This design was run with modified .lib files in place of the original ASAP7 PDK's. Gate delays, capacitances and power were changed (see the excerpt below), so these are not the results of the original ASAP7. The PDK's .lef, .gds and wire RC files are unchanged.

--- src/rtl/decoder_pkg.sv ---
// Shared types and helpers for the scanning one-hot decoder family.
package decoder_pkg;

    typedef enum logic [1:0] {
        IDLE = 2'd0,
        HOLD = 2'd1,
        SCAN = 2'd2
    } state_t;

    // Bit-slice form of the one-hot decode: bit idx of onehot(addr).
    function automatic logic onehot_bit(input logic [31:0] addr, input logic [31:0] idx);
        return addr == idx;
    endfunction

    function automatic logic apply_polarity(input logic active, input bit active_low);
        return active ^ active_low;
    endfunction

endpackage

--- src/rtl/decoder_n_to_2n.sv ---
// Generalised combinational AW-to-2^AW decoder with enable.
module decoder_n_to_2n
    import decoder_pkg::*;
#(
    parameter int AW = 4
) (
    input  logic [AW-1:0]      a,
    input  logic               e,
    output logic [(1<<AW)-1:0] y
);

    always_comb begin
        y = '0;
        for (int i = 0; i < (1 << AW); i++) begin
            y[i] = e & onehot_bit(32'(a), 32'(i));
        end
    end

endmodule

--- src/rtl/onehot_scan_decoder.sv ---
// Registered one-hot select decoder with hold, auto-scan and idle modes.
module onehot_scan_decoder
    import decoder_pkg::*;
#(
    parameter int AW         = 4,
    parameter int DW         = 4,
    parameter bit ACTIVE_LOW = 1'b0
) (
    input  logic               clk,
    input  logic               rst,
    input  logic               en,
    input  logic               load_valid,
    input  logic [AW-1:0]      load_addr,
    output logic               load_ready,
    input  logic               scan_start,
    input  logic               scan_stop,
    input  logic [DW-1:0]      dwell,
    output logic [(1<<AW)-1:0] y,
    output logic [AW-1:0]      cur_addr,
    output logic               busy,
    output logic               wrap
);

    localparam int N = 1 << AW;

    state_t          state_q, state_d;
    logic [AW-1:0]   addr_q, addr_d;
    logic [DW-1:0]   dwell_reg_q, dwell_reg_d;
    logic [DW-1:0]   cnt_q, cnt_d;
    logic            wrap_q, wrap_d;
    logic            busy_q, load_ready_q;
    logic [N-1:0]    y_act_q;
    logic [N-1:0]    dec_y;

    always_comb begin
        state_d     = state_q;
        addr_d      = addr_q;
        dwell_reg_d = dwell_reg_q;
        cnt_d       = cnt_q;
        wrap_d      = 1'b0;
        case (state_q)
            SCAN: begin
                if (scan_stop) begin
                    state_d = HOLD;
                end else if (scan_start) begin
                    addr_d      = '0;
                    dwell_reg_d = dwell;
                    cnt_d       = dwell;
                end else if (cnt_q != '0) begin
                    cnt_d = cnt_q - 1'b1;
                end else begin
                    cnt_d  = dwell_reg_q;
                    addr_d = addr_q + 1'b1;
                    wrap_d = (addr_q == {AW{1'b1}});
                end
            end
            IDLE, HOLD: begin
                // A start paired with a stop is cancelled outright, load included.
                if (scan_start && !scan_stop) begin
                    state_d     = SCAN;
                    addr_d      = '0;
                    dwell_reg_d = dwell;
                    cnt_d       = dwell;
                end else if (!scan_start && load_valid) begin
                    state_d = HOLD;
                    addr_d  = load_addr;
                end
            end
            default: begin
                state_d = IDLE;
                addr_d  = '0;
            end
        endcase
    end

    // Decoding the next address lets y line up with cur_addr; en is folded in
    // here so it reaches y exactly one cycle after being sampled.
    decoder_n_to_2n #(.AW(AW)) u_dec (
        .a (addr_d),
        .e (en && (state_d != IDLE)),
        .y (dec_y)
    );

    always_ff @(posedge clk) begin
        if (rst) begin
            state_q      <= IDLE;
            addr_q       <= '0;
            dwell_reg_q  <= '0;
            cnt_q        <= '0;
            wrap_q       <= 1'b0;
            busy_q       <= 1'b0;
            load_ready_q <= 1'b1;
            y_act_q      <= '0;
        end else begin
            state_q      <= state_d;
            addr_q       <= addr_d;
            dwell_reg_q  <= dwell_reg_d;
            cnt_q        <= cnt_d;
            wrap_q       <= wrap_d;
            busy_q       <= (state_d == SCAN);
            load_ready_q <= (state_d != SCAN);
            y_act_q      <= dec_y;
        end
    end

    always_comb begin
        y = '0;
        for (int i = 0; i < N; i++) begin
            y[i] = apply_polarity(y_act_q[i], ACTIVE_LOW);
        end
    end

    assign cur_addr   = addr_q;
    assign busy       = busy_q;
    assign wrap       = wrap_q;
    assign load_ready = load_ready_q;

endmodule
--- config.mk ---
export PLATFORM = asap7
export DESIGN_NAME = onehot_scan_decoder
export DESIGN_NICKNAME = d
export VERILOG_FILES = /design/src/rtl/decoder_pkg.sv /design/src/rtl/decoder_n_to_2n.sv /design/src/rtl/onehot_scan_decoder.sv
export SDC_FILE = /design/constraint.sdc
export NUM_CORES = 1
export LEC_CHECK = 0
export BC_NLDM_LIB_FILES = /design/modified/asap7sc7p5t_AO_RVT_FF_nldm_211120.lib /design/modified/asap7sc7p5t_INVBUF_RVT_FF_nldm_220122.lib /design/modified/asap7sc7p5t_OA_RVT_FF_nldm_211120.lib /design/modified/asap7sc7p5t_SIMPLE_RVT_FF_nldm_211120.lib /design/modified/asap7sc7p5t_SEQ_RVT_FF_nldm_220123.lib
export CAP_MARGIN = 20
export CORE_ASPECT_RATIO = 0.8
export CORE_UTILIZATION = 45
export CORNER = BC
export CTS_CLUSTER_SIZE = 30
export DETAILED_ROUTE_END_ITERATION = 7
export DONT_BUFFER_PORTS = 1
export PLACE_DENSITY = 0.67
export SYNTH_ARGS = -nofsm -noshare
export SYNTH_HDL_FRONTEND = slang
export SYNTH_SLANG_ARGS = --single-unit
export TNS_END_PERCENT = 5
--- constraint.sdc ---
# times in ps, capacitances in fF
create_clock -name clk -period 300 [get_ports clk]
set_clock_uncertainty 15 [all_clocks]
set_input_delay 15 -clock clk [delete_from_list [all_inputs] [get_ports clk]]
set_output_delay 15 -clock clk [all_outputs]
set_load 1 [all_outputs]
--- asap7_excerpts/config.mk ---
# Excerpt of asap7/config.mk
# The design's config.mk overrides what is set with ?=.
export DONT_USE_CELLS          = *x1p*_ASAP7* *xp*_ASAP7*
export DONT_USE_CELLS          += SDF* ICG*
export MIN_ROUTING_LAYER       ?= M2
export MIN_CLK_ROUTING_LAYER   ?= M4
export MAX_ROUTING_LAYER       ?= M7
--- asap7_excerpts/tech.lef ---
# Excerpt of asap7/lef/asap7_tech_1x_201209.lef
LAYER M2
  TYPE ROUTING ;
  DIRECTION HORIZONTAL ;
  WIDTH 0.018 ;
  PITCH 0.045 0.036 ;
END M2
LAYER M3
  TYPE ROUTING ;
  DIRECTION VERTICAL ;
  PITCH 0.036 ;
  WIDTH 0.018 ;
END M3
LAYER M4
  TYPE ROUTING ;
  DIRECTION HORIZONTAL ;
  PITCH 0.048 ;
  WIDTH 0.024 ;
END M4
LAYER M5
  TYPE ROUTING ;
  DIRECTION VERTICAL ;
  PITCH 0.048 ;
  WIDTH 0.024 ;
END M5
LAYER M6
  TYPE ROUTING ;
  DIRECTION HORIZONTAL ;
  PITCH 0.064 ;
  WIDTH 0.032 ;
END M6
LAYER M7
  TYPE ROUTING ;
  DIRECTION VERTICAL ;
  PITCH 0.064 ;
  WIDTH 0.032 ;
  TYPE ROUTING ;
  DIRECTION VERTICAL ;
END M7
# Excerpt of asap7/lef/asap7sc7p5t_28_R_1x_220121a.lef
SITE asap7sc7p5t
  CLASS CORE ;
  SIZE 0.054 BY 0.270 ;
END asap7sc7p5t
--- asap7_excerpts/setRC.tcl ---
# Excerpt of asap7/setRC.tcl
# kohm/um and fF/um, for estimates until the routed wires are extracted.
set_layer_rc -layer M2 -resistance 4.62311E-02 -capacitance 1.84542E-01
set_layer_rc -layer M3 -resistance 3.63251E-02 -capacitance 1.53955E-01
set_layer_rc -layer M4 -resistance 2.03083E-02 -capacitance 1.89434E-01
set_layer_rc -layer M5 -resistance 1.93005E-02 -capacitance 1.71593E-01
set_layer_rc -layer M6 -resistance 1.18619E-02 -capacitance 1.76146E-01
set_layer_rc -layer M7 -resistance 1.25311E-02 -capacitance 1.47030E-01
set_wire_rc -signal -resistance 3.23151E-02 -capacitance 1.73323E-01
set_wire_rc -clock -resistance 5.13971E-02 -capacitance 1.44549E-01
--- asap7_excerpts/modified/cells.lib ---
/* modified .lib: these are not the original PDK's values */
/* Excerpt of the modified library that the flow read. It holds, for a selection of cell families,
   the type with the most total area after synthesis of the first run. It also covers part of the
   worst setup path after layout of the first run. Delay tables are given for some arcs of that
   path, cut to the rows and columns near its slews and loads. Where several tables fit an arc's
   edges, the slowest sets its delay; tables that set no delay on this path are left out. Further
   tables are examples, with their first few index points only. All files have the units and
   conditions of the first. Everything else is left out. */
/* /design/modified/asap7sc7p5t_AO_RVT_FF_nldm_211120.lib (modified) */
library (asap7sc7p5t_AO_RVT_FF_nldm_211120) {
  delay_model : table_lookup;
  capacitive_load_unit (1,ff);
  leakage_power_unit : "1pW";
  time_unit : "1ps";
  voltage_unit : "1V";
  nom_voltage : 0.77;
  lu_table_template (delay_template_7x7_x1) {
    variable_1 : input_net_transition;
    variable_2 : total_output_net_capacitance;
  }
  cell (AO31x2_ASAP7_75t_R) {
    area : 0.23328;
    leakage_power () {
      value : 175.749;
    }
    pin (Y) {
      direction : output;
      function : "(A1 * A2 * A3) + (B)";
    }
    pin (A1) {
      direction : input;
      capacitance : 1.75599;
    }
    pin (A2) {
      direction : input;
      capacitance : 1.64389;
    }
    pin (A3) {
      direction : input;
      capacitance : 1.62959;
    }
    pin (B) {
      direction : input;
      capacitance : 1.41428;
    }
  }
  cell (AOI22x1_ASAP7_75t_R) {
    area : 0.1458;
    pin (Y) {
      direction : output;
      function : "(!A1 * !B1) + (!A1 * !B2) + (!A2 * !B1) + (!A2 * !B2)";
      timing () {
        related_pin : "A1";
        timing_sense : negative_unate;
        timing_type : combinational;
        when : "(A2 * !B1 * B2)";
        cell_rise (delay_template_7x7_x1) {
          index_1 ("10, 20, 40");
          index_2 ("0.72, 1.44");
          values ( \
            "17.1631, 20.2596", \
            "21.7138, 25.3252", \
            "28.3013, 32.83" \
          );
        }
      }
    }
    pin (A1) {
      direction : input;
      capacitance : 1.70245;
    }
    pin (A2) {
      direction : input;
      capacitance : 1.89564;
    }
    pin (B1) {
      direction : input;
      capacitance : 1.56653;
    }
    pin (B2) {
      direction : input;
      capacitance : 1.77296;
    }
  }
}
/* /design/modified/asap7sc7p5t_INVBUF_RVT_FF_nldm_220122.lib (modified) */
library (asap7sc7p5t_INVBUF_RVT_FF_nldm_211120) {
  lu_table_template (delay_template_7x7_x1) {
    variable_1 : input_net_transition;
    variable_2 : total_output_net_capacitance;
  }
  power_lut_template (power_template_7x7_x1) {
    variable_1 : input_transition_time;
    variable_2 : total_output_net_capacitance;
  }
  cell (BUFx3_ASAP7_75t_R) {
    area : 0.08748;
    leakage_power () {
      value : 238.751;
    }
    pin (Y) {
      direction : output;
      function : "A";
      timing () {
        related_pin : "A";
        timing_sense : positive_unate;
        timing_type : combinational;
        cell_rise (delay_template_7x7_x1) {
          index_1 ("20, 40");
          index_2 ("2.88, 5.76, 11.52");
          values ( \
            "18.3698, 21.4141, 26.9414", \
            "22.1849, 25.2635, 30.8877" \
          );
        }
      }
    }
    pin (A) {
      direction : input;
      capacitance : 1.01946;
    }
  }
  cell (INVx1_ASAP7_75t_R) {
    area : 0.04374;
    leakage_power () {
      value : 42.0749;
    }
    pin (Y) {
      direction : output;
      function : "!A";
      timing () {
        related_pin : "A";
        timing_sense : negative_unate;
        timing_type : combinational;
        cell_rise (delay_template_7x7_x1) {
          index_1 ("5, 10, 20");
          index_2 ("0.72, 1.44, 2.88");
          values ( \
            "7.1558, 9.8767, 15.2047", \
            "9.19217, 12.1936, 17.4976", \
            "12.074, 16.0609, 22.3433" \
          );
        }
      }
      internal_power () {
        related_pin : "A";
        rise_power (power_template_7x7_x1) {
          index_1 ("5, 10, 20");
          index_2 ("0.72, 1.44, 2.88");
          values ( \
            "0.193581, 0.199371, 0.204121", \
            "0.186386, 0.18987, 0.193397", \
            "0.188899, 0.190261, 0.191396" \
          );
        }
      }
    }
    pin (A) {
      direction : input;
      capacitance : 0.840971;
    }
  }
}
/* /design/modified/asap7sc7p5t_OA_RVT_FF_nldm_211120.lib (modified) */
library (asap7sc7p5t_OA_RVT_FF_nldm_211120) {
  lu_table_template (delay_template_7x7_x1) {
    variable_1 : input_net_transition;
    variable_2 : total_output_net_capacitance;
  }
  cell (OA211x2_ASAP7_75t_R) {
    area : 0.11664;
    leakage_power () {
      value : 243.911;
    }
    pin (Y) {
      direction : output;
      function : "(A1 * B * C) + (A2 * B * C)";
      timing () {
        related_pin : "A1";
        timing_sense : positive_unate;
        timing_type : combinational;
        cell_rise (delay_template_7x7_x1) {
          index_1 ("5, 10");
          index_2 ("1.44, 2.88");
          values ( \
            "23.618, 27.1371", \
            "25.35, 28.7523" \
          );
        }
      }
    }
    pin (A1) {
      direction : input;
      capacitance : 0.519519;
    }
    pin (A2) {
      direction : input;
      capacitance : 0.547602;
    }
    pin (B) {
      direction : input;
      capacitance : 0.419536;
    }
    pin (C) {
      direction : input;
      capacitance : 0.429371;
    }
  }
}
/* /design/modified/asap7sc7p5t_SIMPLE_RVT_FF_nldm_211120.lib (modified) */
library (asap7sc7p5t_SIMPLE_RVT_FF_nldm_250407) {
  lu_table_template (delay_template_7x7) {
    variable_1 : input_net_transition;
    variable_2 : total_output_net_capacitance;
  }
  power_lut_template (power_template_7x7) {
    variable_1 : input_transition_time;
    variable_2 : total_output_net_capacitance;
  }
  cell (AND5x1_ASAP7_75t_R) {
    area : 0.11664;
    cell_leakage_power : 80.2239;
    leakage_power () {
      value : 80.2239;
    }
    pin (Y) {
      direction : output;
      function : "(A * B * C * D * E)";
      timing () {
        related_pin : "A";
        timing_sense : positive_unate;
        timing_type : combinational;
        cell_rise (delay_template_7x7) {
          index_1 ("10, 20, 40");
          index_2 ("5.76, 11.52");
          values ( \
            "53.7852, 75.2795", \
            "57.188, 78.7032", \
            "62.9527, 84.5369" \
          );
        }
      }
      timing () {
        related_pin : "E";
        timing_sense : positive_unate;
        timing_type : combinational;
        cell_rise (delay_template_7x7) {
          index_1 ("10, 20, 40");
          index_2 ("5.76, 11.52");
          values ( \
            "59.2612, 80.7419", \
            "60.6276, 82.1071", \
            "62.6522, 84.205" \
          );
        }
      }
      internal_power () {
        related_pin : "E";
        rise_power (power_template_7x7) {
          index_1 ("5, 10, 20");
          index_2 ("5.76, 11.52");
          values ( \
            "0.395837, 0.397677", \
            "0.389526, 0.390198", \
            "0.382257, 0.384826" \
          );
        }
      }
    }
    pin (A) {
      direction : input;
      capacitance : 0.729857;
    }
    pin (B) {
      direction : input;
      capacitance : 0.67214;
    }
    pin (C) {
      direction : input;
      capacitance : 0.670318;
    }
    pin (D) {
      direction : input;
      capacitance : 0.669902;
    }
    pin (E) {
      direction : input;
      capacitance : 0.722922;
    }
  }
  cell (NAND2x1_ASAP7_75t_R) {
    area : 0.08748;
    cell_leakage_power : 99.311;
    leakage_power () {
      value : 99.311;
    }
    pin (Y) {
      direction : output;
      function : "(!A) + (!B)";
      timing () {
        related_pin : "A";
        timing_sense : negative_unate;
        timing_type : combinational;
        cell_rise (delay_template_7x7) {
          index_1 ("5, 10");
          index_2 ("0.72, 1.44, 2.88");
          values ( \
            "12.4855, 15.7091, 21.9754", \
            "15.1243, 18.3672, 24.6761" \
          );
        }
      }
    }
    pin (A) {
      direction : input;
      capacitance : 1.15451;
    }
    pin (B) {
      direction : input;
      capacitance : 1.15619;
    }
  }
  cell (NOR2x1_ASAP7_75t_R) {
    area : 0.08748;
    cell_leakage_power : 50.0015;
    leakage_power () {
      value : 50.0015;
    }
    pin (Y) {
      direction : output;
      function : "(!A * !B)";
      timing () {
        related_pin : "A";
        timing_sense : negative_unate;
        timing_type : combinational;
        cell_rise (delay_template_7x7) {
          index_1 ("5, 10, 20");
          index_2 ("0.72, 1.44, 2.88");
          values ( \
            "11.0517, 14.1287, 20.1469", \
            "13.0369, 16.2121, 22.2603", \
            "15.5943, 19.3801, 26.1007" \
          );
        }
      }
    }
    pin (A) {
      direction : input;
      capacitance : 1.34001;
    }
    pin (B) {
      direction : input;
      capacitance : 1.35815;
    }
  }
  cell (OR4x1_ASAP7_75t_R) {
    area : 0.10206;
    cell_leakage_power : 123.605;
    leakage_power () {
      value : 123.605;
    }
    pin (Y) {
      direction : output;
      function : "(A) + (B) + (C) + (D)";
      timing () {
        related_pin : "A";
        timing_sense : positive_unate;
        timing_type : combinational;
        cell_rise (delay_template_7x7) {
          index_1 ("5, 10, 20");
          index_2 ("0.72, 1.44");
          values ( \
            "9.36426, 11.2977", \
            "10.7023, 12.638", \
            "12.5466, 14.521" \
          );
        }
      }
    }
    pin (A) {
      direction : input;
      capacitance : 0.702915;
    }
    pin (B) {
      direction : input;
      capacitance : 0.6566;
    }
    pin (C) {
      direction : input;
      capacitance : 0.655197;
    }
    pin (D) {
      direction : input;
      capacitance : 0.674574;
    }
  }
  cell (XNOR2x2_ASAP7_75t_R) {
    area : 0.16038;
    cell_leakage_power : 199.131;
    leakage_power () {
      value : 199.131;
    }
    pin (Y) {
      direction : output;
      function : "(A * B) + (!A * !B)";
      timing () {
        related_pin : "B";
        timing_sense : negative_unate;
        timing_type : combinational;
        when : "!A";
        cell_fall (delay_template_7x7) {
          index_1 ("20, 40");
          index_2 ("1.44, 2.88, 5.76, 11.52");
          values ( \
            "25.4568, 27.8404, 31.7596, 38.567", \
            "27.8882, 30.25, 34.1355, 40.937" \
          );
        }
      }
    }
    pin (A) {
      direction : input;
      capacitance : 1.47185;
    }
    pin (B) {
      direction : input;
      capacitance : 1.3795;
    }
  }
}
/* /design/modified/asap7sc7p5t_SEQ_RVT_FF_nldm_220123.lib (modified) */
library (asap7sc7p5t_SEQ_RVT_FF_nldm_220123) {
  lu_table_template (delay_template_7x7) {
    variable_1 : input_net_transition;
    variable_2 : total_output_net_capacitance;
  }
  power_lut_template (passive_power_template_7x1) {
    variable_1 : input_transition_time;
  }
  cell (DFFHQNx1_ASAP7_75t_R) {
    area : 0.2916;
    leakage_power () {
      value : 233.582;
    }
    pin (QN) {
      direction : output;
      function : "IQN";
    }
    pin (CLK) {
      direction : input;
      capacitance : 0.615972;
      internal_power () {
        when : "(!D * !QN)";
        fall_power (passive_power_template_7x1) {
          index_1 ("5, 10");
          values ( \
            "0.642345, 0.63716" \
          );
        }
      }
    }
    pin (D) {
      direction : input;
      capacitance : 0.733193;
    }
    ff (IQN,IQNN) {
      clocked_on : "CLK";
      next_state : "!D";
    }
  }
  cell (DFFHQNx2_ASAP7_75t_R) {
    area : 0.30618;
    pin (QN) {
      direction : output;
      function : "IQN";
      timing () {
        related_pin : "CLK";
        timing_sense : non_unate;
        timing_type : rising_edge;
        cell_rise (delay_template_7x7) {
          index_1 ("10, 20, 40, 80");
          index_2 ("1.44, 2.88, 5.76");
          values ( \
            "64.6835, 70.7703, 80.5102", \
            "68.7722, 74.8582, 84.5589", \
            "74.706, 80.8031, 90.5027", \
            "82.3572, 88.4435, 98.1488" \
          );
        }
      }
    }
    pin (CLK) {
      direction : input;
      capacitance : 0.615912;
    }
    pin (D) {
      direction : input;
      capacitance : 0.733433;
    }
    ff (IQN,IQNN) {
      clocked_on : "CLK";
      next_state : "!D";
    }
  }
}
Results with the modified .lib:
# Use of the excerpt's cells after synthesis of the first run
[synth_cells_by_type] cell="DFFHQNx1" n=32 total_area_um2=9.331
[synth_cells_by_type] cell="INVx1" n=31 total_area_um2=1.356
[synth_cells_by_type] cell="AND5x1" n=9 total_area_um2=1.050
[synth_cells_by_type] cell="AO31x2" n=4 total_area_um2=0.933
[synth_cells_by_type] cell="OA211x2" n=7 total_area_um2=0.816
[synth_cells_by_type] cell="NAND2x1" n=9 total_area_um2=0.787
[synth_cells_by_type] cell="XNOR2x2" n=3 total_area_um2=0.481
[synth_cells_by_type] cell="AOI22x1" n=3 total_area_um2=0.437
[synth_cells_by_type] cell="OR4x1" n=4 total_area_um2=0.408
[synth_cells_by_type] cell="BUFx3" n=2 total_area_um2=0.175
[synth_cells_by_type] cell="NOR2x1" n=2 total_area_um2=0.175
[synth_cells_by_type] cell="types not in the excerpt (23)" n=61 total_area_um2=6.590
[synth_cells_by_type] cell="total" n=167 total_area_um2=22.541

# Cell delays on the worst setup path of the routed design of the first run
# Extracted parasitics: loads include the wires, and delays are computed at the effective capacitance, not at the whole load.
[layout_launch] path_type="register to register" launch_clk_at_ps=44.6
[layout_path_arcs] cell="DFFHQNx2" pins="CLK->QN" edges="rise->rise" wire_delay_in_ps=0.0 input_transition_ps=29.3 fanout=2 load_cap_fF=2.37 cell_delay_ps=75.4
[layout_path_arcs] cell="AND4x2" pins="D->Y" edges="rise->rise" wire_delay_in_ps=0.3 input_transition_ps=29.1 fanout=4 load_cap_fF=4.23 cell_delay_ps=46.3
[layout_path_arcs] cell="AND5x1" pins="E->Y" edges="rise->rise" wire_delay_in_ps=0.6 input_transition_ps=29.0 fanout=1 load_cap_fF=1.41 cell_delay_ps=45.3
[layout_path_arcs] cell="XNOR2x2" pins="B->Y" edges="rise->fall" wire_delay_in_ps=0.1 input_transition_ps=22.2 fanout=3 load_cap_fF=3.49 cell_delay_ps=28.8
[layout_path_arcs] cell="AOI22x1" pins="A1->Y" edges="fall->rise" wire_delay_in_ps=0.2 input_transition_ps=13.5 fanout=1 load_cap_fF=1.04 cell_delay_ps=20.2
[layout_path_arcs] cell="BUFx3" pins="A->Y" edges="rise->rise" wire_delay_in_ps=0.0 input_transition_ps=28.3 fanout=8 load_cap_fF=8.68 cell_delay_ps=25.3
[layout_path_arcs] cell="AND5x1" pins="A->Y" edges="rise->rise" wire_delay_in_ps=0.9 input_transition_ps=23.0 fanout=1 load_cap_fF=0.88 cell_delay_ps=39.8
[layout_capture] arrival_ps=328.0 required_ps=311.4 path_slack_ps=-16.6

Results with the modified .lib:
==> results by stage, run 1 <==
Outcome:
- The run finished, with violations left.
- The final reports fail on setup timing.

Timing:
- In the finished design, the share of the clock period the worst path needs comes to 105.5%.
- The worst path in the final design needs a cycle of 316.6 ps, including I/O delays and setup.
- Setup repair after global routing could not meet its margin everywhere.
- The setup-violating endpoint count in the final report is 16.
- The worst-margin pin slew is 140.7 ps.
- For this run, the top clock speed supported by timing is 3158 MHz.
- The worst slew margin relative to its limit is 56.02%.
- The final critical-path setup slack is -16.64 ps.
- The total count of hold-check failures in the final report is 0.
- The number of pins exceeding their max-slew limit in the final report is 0.

Power:
- The maximum vdd drop is 5521 uV.
- The switching fraction of total power is 29.20%.
- The analysis attributes to cell leakage a power of 27.80 nW.
- The internal power of the cells is 0.2951 mW.
- Per report_power, the combinational group accounts for 22.0% of the total.
- Sequential cells burn 36.4% of the power.
- In this run, the clock network consumes 41.6% of the power.
- The total power per unit cell area is 14,470 nW/um^2.
- The power spent charging and discharging nets is 0.1217 mW.

Clock network:
- After clock tree synthesis, the clock-pin slew on the worst setup and hold paths is 29 ps.
- The number of sinks driven by the clock tree is 32.
- The CTS buffer count is 5.
- The clock latency reported for the late side of the worst-skew pair is 45 ps.
- The longest clock path from root to sink contains 2 buffers.
- The clock tree from TritonCTS is built.
- In this run the number of H-tree levels came out at 2.
- The cell sitting at the root of the clock tree is a BUFx2.

Final layout:
- The number of nets at the end of the flow is 230.
- The fraction of final layout cells with drive strength greater than 1 is 46.54%.
- After filler insertion, the fill cell instance count of the layout stands at 246.
- The library cell used most frequently in the layout, excluding fill and tap cells, is BUFx2.
- 0 antenna diodes ended up in the layout.
- Relative to the synthesized area, the layout overhead comes to 27.75%.
- The top cell types in the final layout, fill and taps aside, are 32 x BUFx2, 31 x INVx1, 29 x DFFHQNx1.
- The number of non-filler instances in the completed layout is 263.

GRT:
- The overall track demand over capacity in global routing is 7.196%.
- The first global-routing pass estimated 756 um of wire.
- The number of global-route vias before repair is 1,668.
- The largest net degree at the start of global routing is 14.
- For this run the aggregate overflow at the end of global routing stands at 0.

Synth:
- The post-synth net total is 181.
- Counting flops with an async set or reset pin after synthesis yields a share of 0%.
- The register area share after synthesis is 41.40%.
- The register bit count reported by yosys is 32.
- The count of cell types in the netlist is 34.
- Synthesis produced a netlist whose cell count is 167.
- Dividing the synthesized area by the synthesized cell count gives 0.1350 sq um.
- The Yosys warning count is 1.
- The post-synthesis instance area is 22.54 sq um.
- The top flip-flop cell by instance count after synthesis is DFFHQNx1.

Place:
- The wire-length estimate of the detail-placed layout is 330.4 um.
- The final weighted congestion in routability-driven placement is 0.5167.
- Once placement completed, the tool counted placed cells totaling 225.
- OpenSTA, run right after detailed placement, puts the worst setup slack at -20.66 ps.
- Port buffering added 0 buffers.

Critical path:
- The type of the setup path with the least slack is reg -> reg.
- The worst setup path is captured at a register.
- Traced cell by cell, the critical path runs through AND4x2 > AND5x1 > XNOR2x2 > AOI22x1 > BUFx3 > AND5x1.
- The cell type group with the largest total delay on the critical path is simple AND/OR/NAND/NOR gates.
- The critical register-to-register path startpoint is cnt_q[0]$_SDFFE_PP0P_.
- The library cell appearing most often on the critical path is AND5x1.
- The startpoint type of the worst setup path is a register.
- The endpoint identified for the worst register-to-register timing path is y[2]$_SDFF_PP0_.
- The arrival time at the worst endpoint is 328 ps.
- The critical path required time is 311 ps.
- Counting buffers and inverters, the worst setup path is 6 cells deep.
- The largest single stage delay on the critical path is 75 ps.
- The worst register-to-register path has a depth of 6.
- The worst reg-to-reg setup slack is -17 ps.
- Together, buffers and inverters on the worst path number 1.
- Of all nets on the critical path, the largest fanout is 8.
- The slowest stage cell on the critical path is DFFHQNx2.

Floorplan:
- The region available for standard cell placement spans 48.96 sq um.
- The effective utilization at floorplan is 46.04%.
- In this run the core area contains 23 standard-cell rows.
- The area of the die is 82.57 sq um.
- The die is 9.912 um wide.
- Measured along the y axis, the die boundary spans 8.330 um.
- 37 I/O pins were placed.

Min path:
- The startpoint of the worst hold path is rst.
- The worst min-delay path class is in -> reg.
- The worst hold path passes through 5 cells.
- The worst hold path terminates at state_q[0]$_SDFF_PP0_.

Detailed routing:
- The DRC violation total after the first TritonRoute iteration is 36.
- Before antenna repair, the detailed router went through 2 iterations.
- Summed over all layers, the routed wires come to 453 um.
- The total number of vias is 1,752.
- For this run, design rule violations remaining after detail routing come to 0.
- The mean number of vias per cell is 6.662.
- After detailed routing, the average wire length per cell comes to 1.722 um.
- Once detail routing completed, the nets flagged for antenna violations numbered 0.

Run:
- The number of max-capacitance violations reported is 0.
worst max-delay path by stage:
stage,start,end,slack (ps)
floorplan,cnt_q[2]$_SDFFE_PP0P_,y[4]$_SDFF_PP0_,-20
global placement,cnt_q[1]$_SDFFE_PP0P_,y[10]$_SDFF_PP0_,-17
detailed placement,cnt_q[1]$_SDFFE_PP0P_,y[10]$_SDFF_PP0_,-21
CTS,cnt_q[1]$_SDFFE_PP0P_,y[2]$_SDFF_PP0_,-20
global route,cnt_q[0]$_SDFFE_PP0P_,y[2]$_SDFF_PP0_,-20
finish,cnt_q[0]$_SDFFE_PP0P_,y[2]$_SDFF_PP0_,-17
registers in the layout, summed over array words and instances (netlist names):
name / flops
dwell_reg_q: 4
state_q: 1
busy: 1
load_ready: 1
y: 16
cur_addr: 4
wrap: 1
cnt_q: 4
routing by layer:
layer	share of wire, %	routed length (um)	GRT usage [%]
M7	0	0	0
M4	13	57	3.622
M5	4.0	18	2.492
M6	0	0	0
M3	44	201	13.53
M2	39	176	15.64
repair_timing:
action | 4_1_cts | 5_1_grt
cloned | 1 | 1
pin swaps | 11 | 8
endpoints found under the setup margin | 17 | 17
hold buffers | 27 | 0
resized for setup | 3 | 2
setup buffers | 1 | 1
endpoints found under the hold margin | 16 | 0
synthesized netlist by cell type (3+ instances only):
cell      count  area [sq um]
AOI21x1       3        0.3499
XNOR2x2       3        0.4811
AND2x2        6        0.5249
AO22x2        3        0.4374
DFFHQNx1     32         9.331
NAND2x1       9        0.7873
OR4x1         4        0.4082
AND3x1        8        0.6998
INVx1        31         1.356
OA211x2       7        0.8165
AND4x2        8        0.9331
AOI22x1       3        0.4374
AND4x1        3        0.3062
AO31x2        4        0.9331
AND5x1        9         1.050
AO21x1       10        0.8748
cell type report:
type	instances	area, sq um	area share [%]
tap	46	1.341	4.658
multi-input combinational	98	11.90	41.32
timing repair buffer	45	3.601	12.51
clock buffer	8	0.9769	3.392
sequential	32	9.375	32.56
inverter	34	1.604	5.570
power groups by stage:
stage | Combinational, mW | Clock, mW | Sequential [mW]
2_1_floorplan | 0.0596 | 0 | 0.159
3_3_place_gp | 0.0736 | 0 | 0.157
3_5_place_dp | 0.0746 | 0 | 0.157
4_1_cts | 0.0883 | 0.174 | 0.151
5_1_grt | 0.0944 | 0.180 | 0.152
6_report | 0.0918 | 0.173 | 0.152
tightest hold or removal path: stages:
cell and delay, ps:
BUFx2 11, BUFx2 14, BUFx2 17, AOI21x1 11, BUFx2 15
cells by family after synthesis:
family / share of synthesized area [%]
xor+xnor: 2.135
buf+inv: 9.185
simple gates: 24.58
flops: 41.40
compound gates: 22.70
per-stage QoR:
stage / TNS, ps / total power [mW] / utilization, % / cell area [sq um] / hold slack [ps]
global placement: -219.0 / 0.2306 / 50.92 / 24.93 / -6.076
CTS: -223.0 / 0.4141 / 58.13 / 28.46 / 0.9076
floorplan: -311.8 / 0.2186 / - / 22.57 / -7.495
finish: -167.5 / 0.4168 / 58.81 / 28.80 / 2.000
detailed placement: -283.0 / 0.2315 / 50.92 / 24.93 / -6.619
global route: -247.3 / 0.4264 / 58.81 / 28.80 / 0.5892
Note: power is estimated with default switching activity, not from simulation.
==> run 2, diff against run 1 <==
--- a/config.mk
+++ b/config.mk
@@ -13,7 +13,8 @@
 export CTS_CLUSTER_SIZE = 30
 export DETAILED_ROUTE_END_ITERATION = 7
 export DONT_BUFFER_PORTS = 1
-export PLACE_DENSITY = 0.67
+export PLACE_DENSITY = 0.65
+export SLEW_MARGIN = 15
 export SYNTH_ARGS = -nofsm -noshare
 export SYNTH_HDL_FRONTEND = slang
 export SYNTH_SLANG_ARGS = --single-unit
==> constraint.sdc (replaced) <==
# times in ps, capacitances in fF
create_clock -name clk -period 350 [get_ports clk]
set_clock_uncertainty 15 [all_clocks]
set_input_delay 17.5 -clock clk [delete_from_list [all_inputs] [get_ports clk]]
set_output_delay 17.5 -clock clk [all_outputs]
set_load 1 [all_outputs]
Results with the modified .lib:
==> run 2 against run 1 <==
Effect of this change:
- design area decreased by 8.8%
- hold slack got worse by 0.51 ps
- core utilization decreased by 5.2 points
- critical endpoint is now y[3]$_SDFF_PP0_
- sequential power decreased by 14%
- the flow now finishes without violations
- count of clock-buffer cells in the layout decreased by 2
- global-route usage decreased by 0.38 points
- fmax decreased by 6.8%
==> results by stage, run 2 (same netlist as run 1, synthesis figures left out) <==
GRT:
- The number of global-route vias before repair is 1,546 (was 1,668).
- The global-route wire length before repair is 715 um (was 756 um).
- The largest net degree at the start of global routing is 13 (was 14).
- The overflow left after global routing came to 0 (unchanged).
- The overall track demand over capacity in global routing came to 6.813% (was 7.196%).

Final layout:
- The commonest non-fill, non-tap cell in the layout is INVx1 (was BUFx2).
- Most frequent cells in the layout: 31 x INVx1, 30 x DFFHQNx1, 26 x BUFx2 (was 32 x BUFx2, 31 x INVx1, 29 x DFFHQNx1).
- The synthesis-to-layout area growth is 16.49% (was 27.75%).
- The fraction of final layout cells with drive strength greater than 1 came to 39.90% (was 46.54%).
- The multi-input combinational cell area is 11.14 sq um (was 11.90 sq um).
- The number of antenna cells inserted is 0 (unchanged).
- The fill cell total of the finished layout came to 268 (was 246).
- The total area of sequential cells came to 9.360 sq um (was 9.375 sq um).
- The number of nets at the end of the flow is 211 (was 230).
- The number of flip-flops under the largest register name is 16 (unchanged).
- The cell area after layout is 26.26 sq um (was 28.80 sq um).

Floorplan:
- The y dimension of the die is 8.330 um (unchanged).
- The placeable core region is 48.96 sq um (unchanged).
- The area of the die is 82.57 sq um (unchanged).
- The effective utilization at floorplan is 46.04% (unchanged).
- The site row count is 23 (unchanged).
- The top-level I/O count was 37 (unchanged).
- The horizontal die dimension was 9.912 um (unchanged).

Detailed routing:
- The detail-routed net length per standard cell is 1.713 um (was 1.722 um).
- The final antenna-violating net count was 0 (unchanged).
- The M4 routed wirelength is 60 um (was 57 um).
- The wire length the detailed router placed on M2 is 165 um (was 176 um).
- The mean number of vias per cell is 6.418 (was 6.662).
- The length of routed M3 wiring is 175 um (was 201 um).
- The wire length reported by the detailed router is 418 um (was 453 um).
- The number of iterations in the first detailed-routing pass came to 3 (was 2).
- The DRC violation total after the first TritonRoute iteration came to 35 (was 36).
- The total number of vias was 1,566 (was 1,752).
- The count of unresolved DRC violations after routing is 0 (unchanged).
- The top layer used by detailed routing was M5 (unchanged).

Clock network:
- The cell at the root of the clock tree is BUFx2 (unchanged).
- The CTS buffer count was 5 (unchanged).
- The clock edge transition at the registers on the reported setup and hold paths is 29 ps (about the same).
- The maximum clock path buffer count is 2 (unchanged).
- The H-tree level count is 2 (unchanged).
- The clock latency reported for the late side of the worst-skew pair is 44 ps (was 45 ps).
- The number of sinks driven by the clock tree is 32 (unchanged).
- The clock tree from TritonCTS is built (unchanged).

Critical path:
- The endpoint class of the critical path is a register (unchanged).
- The length in cells of the worst reg-to-reg path was 5 (was 6).
- The arrival time at the worst endpoint is 351 ps (was 328 ps).
- The type of the setup path with the least slack is reg -> reg (unchanged).
- The maximum fanout along the worst path is 8 (unchanged).
- The startpoint type of the worst setup path is a register (unchanged).
- The critical path required time came to 361 ps (was 311 ps).

Power:
- The maximum vdd drop is 3334 uV (was 5521 uV).
- The leakage power figure is 23.77 nW (was 27.80 nW).
- The total power per unit cell area came to 11,440 nW/um^2 (was 14,470 nW/um^2).

Timing:
- The peak clock frequency supported by timing was 2945 MHz (was 3158 MHz).
- RSZ-0062 raised after global routing: no (was yes).
- The worst-margin pin slew is 119.8 ps (was 140.7 ps).
- The setup-violating endpoint count in the final report was 0 (was 16).
- The minimum period implied by the final worst setup slack is 339.6 ps (was 316.6 ps).
- The fraction of the cycle the final worst path needs is 97.02% (was 105.5%).
- The worst slew margin relative to its limit is 62.56% (was 56.02%).
- The total count of hold-check failures in the final report is 0 (unchanged).
- The setup total negative slack came to 0 ps (was -167.5 ps).
- The number of pins exceeding their max-slew limit in the final report is 0 (unchanged).

Min path:
- The count of cells along the worst hold path is 5 (unchanged).
- The worst min-delay path class is in -> reg (unchanged).

Place:
- The final weighted congestion in routability-driven placement is 0.5166 (was 0.5167).
- The half-perimeter wire length after detailed placement is 304.8 um (was 330.4 um).
- The cell area reported after detailed placement is 23.94 sq um (was 24.93 sq um).
- The port buffer count came to 0 (unchanged).

Run:
- The number of max-capacitance violations reported is 0 (unchanged).

Outcome:
- Status: complete, no violations (was finished with violations).
run 2: cell count changes in the layout (fill, tap and decap cells not counted), sizes merged:
cell  before  now
BUF       53   34
AO22       5    3
INV       34   36
run 2: cell type report:
type / instances / area share, %
repair buffers: 28 / 8.162
inverters: 34 / 6.108
clock inverters: 2 / 0.6108
multi-input cells: 96 / 42.42
clock buffers: 6 / 1.943
well taps: 46 / 5.108
flip-flops and latches: 32 / 35.65
run 2: worst max-delay path, stage by stage, from the launching register on:
cell and delay (ps):
DFFHQNx2 87, AND4x1 50, AND5x1 47, XNOR2x2 28, AOI22x1 43, AND5x1 50
run 2: worst paths after layout:
| kind | from | to | slack, ps |
|---|---|---|---|
| worst max-delay path | cnt_q[1]$_SDFFE_PP0P_ | y[3]$_SDFF_PP0_ | 10 |
| worst min-delay path | scan_start | wrap$_SDFF_PP0_ | 1 |
| worst max register to register | cnt_q[1]$_SDFFE_PP0P_ | y[3]$_SDFF_PP0_ | 10 |
| worst min register to register | cur_addr[1]$_SDFF_PP0_ | wrap$_SDFF_PP0_ | 72 |
run 2: stage by stage:
step	utilization [%]	hold slack (ps)	setup slack (ps)	instances	total power, mW
floorplan	-	-4.995	21.43	167	0.1873
global placement	48.90	-3.699	11.34	214	0.1915
detailed placement	48.90	-3.454	7.007	214	0.1919
CTS	53.42	0.09691	5.966	243	0.3004
global route	53.63	0.5664	4.974	244	0.3087
finish	53.63	1.495	10.42	244	0.3004
run 2: metal layers:
layer	vias up	track usage, %
M1	652	-
M2	788	15.10
M3	106	11.93
M4	20	4.161
M5	0	2.386
M6	0	0
M7	-	0
run 2: power by group:
group | total, mW | switching, mW | leakage, nW | internal, mW
Combinational | 0.0655 | 0.0343 | 14.8 | 0.0312
Clock | 0.104 | 0.0603 | 0.784 | 0.0439
Sequential | 0.131 | 0.00464 | 8.21 | 0.126
run 2: timing repair:
| action | CTS | global route |
|---|---|---|
| setup buffers | 0 | 1 |
| setup endpoints to repair | 6 | 4 |
| pin swaps | 0 | 1 |
| hold buffers | 21 | 0 |
| gates resized for setup | 1 | 1 |
| gates cloned | 0 | 0 |
| endpoints found under the hold margin | 14 | 0 |
